File: config.mk
export PLATFORM = asap7
export DESIGN_NAME = psum_feeder
export DESIGN_NICKNAME = d
export VERILOG_FILES = /design/src/rtl/psum_feeder_pkg.sv /design/src/rtl/psum_feeder_rf.sv /design/src/rtl/psum_feeder.sv
export SDC_FILE = /design/constraint.sdc
export NUM_CORES = 1
export LEC_CHECK = 0
export BUFFER_PORTS_ARGS = -buffer_cell BUFx2_ASAP7_75t_R
export CAP_MARGIN = 20
export CORE_MARGIN = 1.2
export CORE_UTILIZATION = 33
export CORNER = BC
export DETAILED_ROUTE_END_ITERATION = 7
export GPL_ROUTABILITY_DRIVEN = 1
export MAX_ROUTING_LAYER = M5
export PLACE_DENSITY = 0.52
export SYNTH_ARGS = -nofsm -noshare
export SYNTH_HDL_FRONTEND = slang
export SYNTH_SLANG_ARGS = --single-unit
File: constraint.sdc
# times in ps, capacitances in fF
create_clock -name i_clk -period 420 [get_ports i_clk]
set_input_delay 21 -clock i_clk [delete_from_list [all_inputs] [get_ports i_clk]]
set_output_delay 21 -clock i_clk [all_outputs]
set_load 2 [all_outputs]
File: src/rtl/psum_feeder_pkg.sv
// Shared sizing and state encoding for the partial-sum feeder.
// No logic; constants only.
// Not applicable.
package psum_feeder_pkg;

    localparam int DWd    = 16;
    localparam int NPix   = 16;
    localparam int PassWd = 8;

    typedef enum logic [1:0] {
        IDLE = 2'd0,
        RUN  = 2'd1,
        DONE = 2'd2
    } psum_feed_state_e;

endpackage

File: src/rtl/psum_feeder_rf.sv
// Per-pixel partial-sum storage: combinational read, registered write.
// Read 0 cycles, write visible the cycle after wr_vld.
// None; always accepts writes.
module psum_feeder_rf #(
    parameter  int DWd   = 16,
    parameter  int NPix  = 16,
    localparam int IdxWd = $clog2(NPix)
) (
    input  logic                  core_clk,
    input  logic                  wr_vld,
    input  logic [IdxWd-1:0]      wr_idx,
    input  logic signed [DWd-1:0] wr_dat,
    input  logic [IdxWd-1:0]      rd_idx,
    output logic signed [DWd-1:0] rd_dat
);

    logic signed [DWd-1:0] mem [NPix];

    always_ff @(posedge core_clk) begin
        if (wr_vld) begin
            mem[wr_idx] <= wr_dat;
        end
    end

    assign rd_dat = mem[rd_idx];

endmodule

File: src/rtl/psum_feeder.sv
// Feeds stored partial sums to the sum stage and banks/forwards its returns.
// Feed and result paths are combinational off registered state; done one cycle after last return.
// Feed valid ignores ready; return ready follows result ready on the final pass.
module psum_feeder
    import psum_feeder_pkg::*;
#(
    parameter  int DWd    = psum_feeder_pkg::DWd,
    parameter  int NPix   = psum_feeder_pkg::NPix,
    parameter  int PassWd = psum_feeder_pkg::PassWd,
    localparam int IdxWd  = $clog2(NPix),
    localparam int OutWd  = IdxWd + 1
) (
    input  logic                  i_clk,
    input  logic                  i_rstn,
    input  logic                  i_start,
    input  logic [PassWd-1:0]     i_npass,
    output logic                  o_busy,
    output logic                  o_done,
    output logic signed [DWd-1:0] o_psum,
    output logic                  o_psum_valid,
    input  logic                  i_psum_ready,
    output logic                  o_first_pix,
    input  logic signed [DWd-1:0] i_ret,
    input  logic                  i_ret_valid,
    output logic                  o_ret_ready,
    output logic signed [DWd-1:0] o_res,
    output logic                  o_res_valid,
    input  logic                  i_res_ready
);

    psum_feed_state_e      state;
    logic [PassWd-1:0]     npass_q;
    logic [IdxWd-1:0]      feed_idx;
    logic [PassWd-1:0]     feed_pass;
    logic [IdxWd-1:0]      ret_idx;
    logic [PassWd-1:0]     ret_pass;
    logic [OutWd-1:0]      outstanding;

    logic                  run;
    logic                  final_pass;
    logic                  feed_fire;
    logic                  ret_fire;
    logic signed [DWd-1:0] rf_rd_dat;

    assign run        = (state == RUN);
    assign final_pass = (ret_pass == npass_q - PassWd'(1));

    // Capping outstanding at NPix keeps every pass-(p+1) read behind its pass-p write.
    assign o_psum_valid = run && (feed_pass < npass_q) && (outstanding < OutWd'(NPix));
    assign feed_fire    = o_psum_valid && i_psum_ready;
    assign o_first_pix  = o_psum_valid && (feed_idx == '0);
    assign o_psum       = (run && feed_pass != '0) ? rf_rd_dat : '0;

    assign o_ret_ready  = run && (!final_pass || i_res_ready);
    assign ret_fire     = i_ret_valid && o_ret_ready;
    assign o_res_valid  = run && final_pass && i_ret_valid;
    assign o_res        = (run && final_pass) ? i_ret : '0;

    assign o_busy = (state != IDLE);
    assign o_done = (state == DONE);

    psum_feeder_rf #(
        .DWd  (DWd),
        .NPix (NPix)
    ) u_rf (
        .core_clk (i_clk),
        .wr_vld   (ret_fire && !final_pass),
        .wr_idx   (ret_idx),
        .wr_dat   (i_ret),
        .rd_idx   (feed_idx),
        .rd_dat   (rf_rd_dat)
    );

    always_ff @(posedge i_clk) begin
        if (!i_rstn) begin
            state       <= IDLE;
            npass_q     <= '0;
            feed_idx    <= '0;
            feed_pass   <= '0;
            ret_idx     <= '0;
            ret_pass    <= '0;
            outstanding <= '0;
        end else begin
            case (state)
                IDLE: begin
                    if (i_start) begin
                        npass_q     <= i_npass;
                        feed_idx    <= '0;
                        feed_pass   <= '0;
                        ret_idx     <= '0;
                        ret_pass    <= '0;
                        outstanding <= '0;
                        state       <= (i_npass == '0) ? DONE : RUN;
                    end
                end
                RUN: begin
                    if (feed_fire) begin
                        if (feed_idx == IdxWd'(NPix - 1)) begin
                            feed_idx  <= '0;
                            feed_pass <= feed_pass + PassWd'(1);
                        end else begin
                            feed_idx  <= feed_idx + IdxWd'(1);
                        end
                    end
                    if (ret_fire) begin
                        if (ret_idx == IdxWd'(NPix - 1)) begin
                            ret_idx  <= '0;
                            ret_pass <= ret_pass + PassWd'(1);
                            if (final_pass) begin
                                state <= DONE;
                            end
                        end else begin
                            ret_idx  <= ret_idx + IdxWd'(1);
                        end
                    end
                    case ({feed_fire, ret_fire})
                        2'b10:   outstanding <= outstanding + OutWd'(1);
                        2'b01:   outstanding <= outstanding - OutWd'(1);
                        default: outstanding <= outstanding;
                    endcase
                end
                DONE: begin
                    state <= IDLE;
                end
                default: begin
                    state <= IDLE;
                end
            endcase
        end
    end

endmodule
==> flow_metrics.env, run 1 <==
export IMPL_outcome="finished, violations left"
export IMPL_violations="hold timing"
export IMPL_finalHoldViolations=1
export IMPL_grtUsageTotal_pct=9.637
export IMPL_reg2reg_depth=15
export IMPL_dp_hpwl_mm=3.187
export IMPL_tns_ps=0
export IMPL_r2r_start="npass_q[1]$_SDFFE_PN0P_"
export IMPL_cp_slowest_stage_delay_ps=54
export IMPL_cp_end_kind="register"
export IMPL_ir_drop_mv=3.502
export IMPL_crit_type="reg2reg"
export IMPL_synth_fa_ha_area_share_pct=0.1893
export IMPL_wl_mm=4.985
export IMPL_rows=94
export IMPL_instances_no_fill=2020
export IMPL_postCtsSetupRepairBufs=0
export IMPL_ff2ff_setup_slack_ps=30
export IMPL_syn_avg_cell_area_um2=0.1241
export IMPL_synth_top_area_cell="DFFHQNx1"
export IMPL_ys_ff_latch=299
export IMPL_die_area_um2=782.0
export IMPL_grt_pass1_wl_mm=7.483
export IMPL_slew_violations=0
export IMPL_place_area_um2=218.7
export IMPL_place_congestion=0.5930
export IMPL_numCtsBuffers=18
export IMPL_synth_compound_area_share_pct=23.11
export IMPL_cts_sinks=299
export IMPL_n_antenna_cell=0
export IMPL_drcViolationCount=0
export IMPL_pwr_density_cell_mw_per_mm2=10780
export IMPL_final_common_cell="DFFHQNx1"
export IMPL_worstPathCellList="AND4x1, AOI21x1, OR4x1, OR4x1, NAND2x1, NOR2x1, INVx1, FAx1, INVx1, OR3x1, OR2x2, INVx1, OAI22x1, AND3x1, AO32x1"
export IMPL_hold_path_startpoint="i_ret[7]"
export IMPL_synth_simple_area_share_pct=26.25
export IMPL_initial_core_util_pct=33.34
export IMPL_coreArea_um2=646.9
export IMPL_drt_initial_drc_count=363
export IMPL_fin_nets=1804
export IMPL_hold_depth=3
export IMPL_rsz0062_at_grt="false"
export IMPL_vias=14739
export IMPL_final_core_util_pct=35.62
export IMPL_synth_cell_types=43
export IMPL_crit_top_cell="INVx1"
export IMPL_slew_limit_headroom_pct=47.78
export IMPL_grt_max_degree=65
export IMPL_synth_cells=1738
export IMPL_regToRegEndpoint="outstanding[4]$_SDFFE_PN0P_"
export IMPL_synth_top_area_share_pct=40.43
export IMPL_path_clk_slew_ps=18
export IMPL_syn_nets=1770
export IMPL_post_route_min_period_ps=390.5
export IMPL_min_to="u_rf.mem[4][7]$_DFFE_PP_"
export IMPL_finalClockSkew_ps=8.361
export IMPL_die_h_um=27.96
export IMPL_io_buffers=67
export IMPL_final_cell_mix="298 x DFFHQNx1, 215 x NOR2x1, 176 x INVx1, 171 x AO21x1, 171 x NAND2x1"
export IMPL_firstDrtPassIters=4
export IMPL_period_share_pct=92.97
export IMPL_routedWlPerCell_um=2.468
export IMPL_ys_seq_area_share_pct=40.43
export IMPL_ios=68
export IMPL_finalSetupViolCount=0
export IMPL_worstMarginPinSlew_ps=167.1
export IMPL_synth_area_um2=215.7
export IMPL_drv_cap=0
export IMPL_root_buffer="BUFx8"
export IMPL_vias_per_cell=7.297
export IMPL_ys_warn_count=1
export IMPL_cp_required_ps=481
export IMPL_overflow=0
export IMPL_drive_gt1_share_pct=29.82
export IMPL_place_inst=1929
export IMPL_cts_htree_levels=1
export IMPL_start_kind="register"
export IMPL_crit_fanout=7
export IMPL_whs_ps=-0.04515
export IMPL_synth_area_leaders="DFFHQNx1 40%, NOR2x1 8.7%, OA211x2 7.6%, AO21x1 6.9%, NAND2x1 6.9%"
export IMPL_clk_latency_ps=69
export IMPL_p_leak_nw=159.0
export IMPL_first_global_vias=13175
export IMPL_hold_path_class="in2reg"
export IMPL_syn_to_final_growth_pct=6.835
export IMPL_crit_arrival_ps=451
export IMPL_synth_comb_area_leader="simple AND/OR/NAND/NOR gates"
export IMPL_cts_path_max_buffers=3
export IMPL_nFillCells=3118
export IMPL_cts_tree="done"
export IMPL_cp_slowest_cell="DFFHQNx1"
export IMPL_ant_nets=0
export IMPL_fmax_ghz=2.561
export IMPL_synth_xor_area_share_pct=1.048
export IMPL_final_area_um2=230.4
export IMPL_die_x_um=27.96
-- repair_timing --
action | CTS | global route
setup endpoints to repair | 0 | 0
gates resized for setup | 0 | 0
hold buffers | 59 | 0
endpoints found under the hold margin | 272 | 0
-- sequential cells by signal, indices dropped and copies added (netlist names), named ones only --
| register | count |
|---|---|
| feed_idx | 4 |
| feed_pass | 8 |
| npass_q | 8 |
| state | 2 |
| ret_pass | 8 |
| u_rf.mem | 256 |
| ret_idx | 4 |
| outstanding | 5 |
-- how the worst max path moves through the flow --
stage                             from                          end  slack, ps  cells past startpoint
4_1_cts        npass_q[1]$_SDFFE_PN0P_                     o_res[5]         26                      8
3_3_place_gp   npass_q[1]$_SDFFE_PN0P_  outstanding[4]$_SDFFE_PN0P_         31                     15
3_5_place_dp   npass_q[1]$_SDFFE_PN0P_  outstanding[4]$_SDFFE_PN0P_         27                     15
6_report       npass_q[1]$_SDFFE_PN0P_  outstanding[4]$_SDFFE_PN0P_         30                     15
2_1_floorplan  npass_q[1]$_SDFFE_PN0P_  outstanding[4]$_SDFFE_PN0P_         59                     16
5_1_grt        npass_q[1]$_SDFFE_PN0P_  outstanding[4]$_SDFFE_PN0P_         16                     15
-- final cells by class --
cell class	count	area, µm²	area share, %
clock buffer	26	6.940	3.012
clock inverter	6	0.5103	0.2215
inverter	176	7.698	3.341
multi-input combinational	1123	109.1	47.36
sequential	299	87.22	37.85
tap	236	6.882	2.987
timing repair buffer	154	12.04	5.227
-- layer usage --
| metal | track usage [%] | wire [µm] |
|---|---|---|
| M3 | 14.15 | 2249 |
| M5 | 1.063 | 80 |
| M4 | 1.412 | 307 |
| M6 | - | 0 |
| M2 | 19.43 | 2349 |
| M7 | - | 0 |
-- cell families (layout without fill, tap and decap cells) --
| kind of cell | count (synthesis) | in the layout |
|---|---|---|
| simple gates | 627 | 627 |
| fa+ha+maj | 2 | 2 |
| flops | 299 | 299 |
| xor+xnor | 14 | 14 |
| compound gates | 480 | 480 |
| buf+inv | 316 | 362 |
-- report_power, final --
group          switching, mW  internal (mW)
clock network          0.405          0.470
logic                  0.176          0.200
registers             0.0587           1.18
total                  0.640           1.85
-- per-stage QoR --
step	total power, mW	hold slack, ps	setup slack (ps)
2_1_floorplan	1.598	24.58	58.52
3_5_place_dp	1.633	41.26	26.76
3_3_place_gp	1.632	41.49	31.28
5_1_grt	2.546	0.1897	16.38
6_report	2.485	-0.04515	29.55
4_1_cts	2.500	0.03961	26.21
-- cell usage after synthesis --
cell type / number
NAND3x2: 2
AND2x4: 1
OR5x1: 1
XNOR2x1: 1
XNOR2x2: 11
AND2x2: 21
AO32x1: 3
FAx1: 2
NOR2x1: 215
NAND2x1: 171
OR4x1: 8
AO31x2: 1
BUFx2: 108
NAND3x1: 2
OA211x2: 141
OR3x1: 78
AND3x1: 87
BUFx6f: 14
INVx1: 176
AO21x1: 171
NOR3x1: 1
BUFx12f: 1
BUFx3: 17
OA222x2: 1
AOI22x1: 1
AOI21x1: 7
AO211x2: 2
OA31x2: 2
AO22x1: 4
AND5x1: 4
AND5x2: 2
OAI22x1: 2
XOR2x2: 2
OA21x2: 78
AND3x2: 2
AOI211x1: 1
OAI21x1: 5
AND4x1: 14
AND4x2: 6
AO33x2: 1
DFFHQNx1: 299
OR2x2: 12
AO21x2: 60
-- worst max-delay path: cells and delay by family (launching register included) --
family / cells / cell delay [ps]
flops: 1 / 54
compound gates: 3 / 41
buf+inv: 3 / 34
simple gates: 8 / 224
fa+ha+maj: 1 / 26
Power figures use the tool's default switching activity.
==> inputs of run 2 (changes only) <==
--- a/config.mk
+++ b/config.mk
@@ -14,6 +14,9 @@
 export GPL_ROUTABILITY_DRIVEN = 1
 export MAX_ROUTING_LAYER = M5
 export PLACE_DENSITY = 0.52
+export RECOVER_POWER = 25
+export SETUP_SLACK_MARGIN = 10.0
+export SLEW_MARGIN = 20
 export SYNTH_ARGS = -nofsm -noshare
 export SYNTH_HDL_FRONTEND = slang
 export SYNTH_SLANG_ARGS = --single-unit
==> run 2 against run 1 <==
- the flow now finishes without violations
- clock skew hardly changed
- register-to-register slack hardly changed
- combinational power hardly changed
- total power hardly changed
- highest routed layer unchanged
- design area is 0.10% lower
- worst hold slack better by 0.23 ps
- critical path type unchanged
- flip-flop and latch count stayed put
==> flow_metrics.env, run 2 (same netlist as run 1, synthesis figures left out) <==
export IMPL_outcome="finished clean"
export IMPL_vias_per_cell=7.291
export IMPL_post_cts_resized=0
export IMPL_regToRegEndpoint="outstanding[4]$_SDFFE_PN0P_"
export IMPL_cp_required_ps=481
export IMPL_crit_family="simple AND/OR/NAND/NOR gates"
export IMPL_firstDrtPassIters=5
export IMPL_final_area_um2=230.2
export IMPL_root_buffer="BUFx8"
export IMPL_fmax_ghz=2.561
export IMPL_p_leak_nw=158.6
export IMPL_place_congestion=0.5930
export IMPL_grt_max_degree=65
export IMPL_cp_slowest_stage_delay_ps=54
export IMPL_cp_slowest_cell="DFFHQNx1"
export IMPL_drv_cap=0
export IMPL_hold_buffers=59
export IMPL_tns_ps=0
export IMPL_pwr_density_cell_mw_per_mm2=10800
export IMPL_regMostFlops="u_rf.mem"
export IMPL_syn_to_final_growth_pct=6.727
export IMPL_rows=94
export IMPL_cp_end_kind="register"
export IMPL_hold_path_startpoint="i_ret[7]"
export IMPL_rsz0062_at_grt="false"
export IMPL_drt_initial_drc_count=353
export IMPL_worstPathCellList="AND4x1, AOI21x1, OR4x1, OR4x1, NAND2x1, NOR2x1, INVx1, FAx1, INVx1, OR3x1, OR2x2, INVx1, OAI22x1, AND3x1, AO32x1"
export IMPL_hold_depth=3
export IMPL_die_h_um=27.96
export IMPL_whs_ps=0.1813
export IMPL_min_to="u_rf.mem[4][7]$_DFFE_PP_"
export IMPL_reg2reg_depth=15
export IMPL_die_area_um2=782.0
export IMPL_cts_tree="done"
export IMPL_fin_nets=1804
export IMPL_largest_reg_flops=256
export IMPL_drcViolationCount=0
export IMPL_crit_arrival_ps=451
export IMPL_final_core_util_pct=35.58
export IMPL_grtUsageTotal_pct=9.637
export IMPL_slew_limit_headroom_pct=29.76
export IMPL_initial_core_util_pct=33.34
export IMPL_wl_mm=4.984
export IMPL_clk_latency_ps=69
export IMPL_first_global_vias=13175
export IMPL_total_power_mw=2.486
export IMPL_drive_gt1_share_pct=29.65
export IMPL_crit_fanout=7
export IMPL_ant_nets=0
export IMPL_path_clk_slew_ps=18
export IMPL_n_antenna_cell=0
export IMPL_numCtsBuffers=18
export IMPL_ios=68
export IMPL_nFillCells=3116
export IMPL_r2r_start="npass_q[1]$_SDFFE_PN0P_"
export IMPL_cts_path_max_buffers=3
export IMPL_finalSetupViolCount=0
export IMPL_finalClockSkew_ps=8.330
export IMPL_final_cell_mix="298 x DFFHQNx1, 215 x NOR2x1, 176 x INVx1, 171 x AO21x1, 171 x NAND2x1"
export IMPL_crit_type="reg2reg"
export IMPL_grt_pass1_wl_mm=7.483
export IMPL_finalHoldViolations=0
export IMPL_overflow=0
export IMPL_routedWlPerCell_um=2.467
export IMPL_place_area_um2=218.7
export IMPL_ir_drop_mv=3.509
export IMPL_coreArea_um2=646.9
export IMPL_vias=14728
export IMPL_multi_input_area_um2=109.0
export IMPL_seq_area_um2=87.22
export IMPL_post_route_min_period_ps=390.4
export IMPL_hold_path_class="in2reg"
export IMPL_io_buffers=67
export IMPL_die_x_um=27.96
export IMPL_period_share_pct=92.96
export IMPL_cts_sinks=299
export IMPL_cts_htree_levels=1
export IMPL_worstMarginPinSlew_ps=224.8
export IMPL_crit_buf_inv=3
export IMPL_dp_hpwl_mm=3.187
export IMPL_ff2ff_setup_slack_ps=30
export IMPL_slew_violations=0
export IMPL_postCtsSetupRepairBufs=0
export IMPL_crit_top_cell="INVx1"
export IMPL_start_kind="register"
export IMPL_final_common_cell="DFFHQNx1"
[run 2: metal layers]
| layer | routed length, µm | global-route usage, % | vias to the layer above |
|---|---|---|---|
| M5 | 80 | 1.063 | 0 |
| M3 | 2249 | 14.15 | 539 |
| M6 | 0 | - | 0 |
| M2 | 2347 | 19.43 | 8273 |
| M4 | 307 | 1.412 | 52 |
| M1 | - | - | 5864 |
| M7 | 0 | - | - |
[run 2: worst register-to-register path: cells and delay by family (launching register included)]
kind            cells  stage delay [ps]
buf+inv             3               35
compound gates      3               43
flops               1               54
fa+ha+maj           1               26
simple gates        8              226
[run 2: report_power, final]
group          total, mW  switching (mW)  internal [mW]
Clock              0.876           0.406          0.470
Sequential          1.23          0.0587           1.18
Combinational      0.375           0.176          0.200
[run 2: stage by stage]
stage,instances,setup WS (ps)
6_report,2020,29.59
5_1_grt,2020,16.38
4_1_cts,2020,26.21
3_5_place_dp,1929,26.76
3_3_place_gp,1929,31.28
2_1_floorplan,1738,58.52
[run 2: layout make-up]
cell class / instances / area share [%]
sequential: 299 / 37.89
multi-input combinational: 1123 / 47.36
clock inverter: 6 / 0.2217
timing repair buffer: 154 / 5.175
tap: 236 / 2.990
inverter: 176 / 3.345
clock buffer: 26 / 3.015
[run 2: worst max path at each step]
| stage | start | to | slack [ps] | cells after the start |
|---|---|---|---|---|
| floorplan | npass_q[1]$_SDFFE_PN0P_ | outstanding[4]$_SDFFE_PN0P_ | 59 | 16 |
| global placement | npass_q[1]$_SDFFE_PN0P_ | outstanding[4]$_SDFFE_PN0P_ | 31 | 15 |
| detailed placement | npass_q[1]$_SDFFE_PN0P_ | outstanding[4]$_SDFFE_PN0P_ | 27 | 15 |
| CTS | npass_q[1]$_SDFFE_PN0P_ | o_res[5] | 26 | 8 |
| global route | npass_q[1]$_SDFFE_PN0P_ | outstanding[4]$_SDFFE_PN0P_ | 16 | 15 |
| finish | npass_q[1]$_SDFFE_PN0P_ | outstanding[4]$_SDFFE_PN0P_ | 30 | 15 |
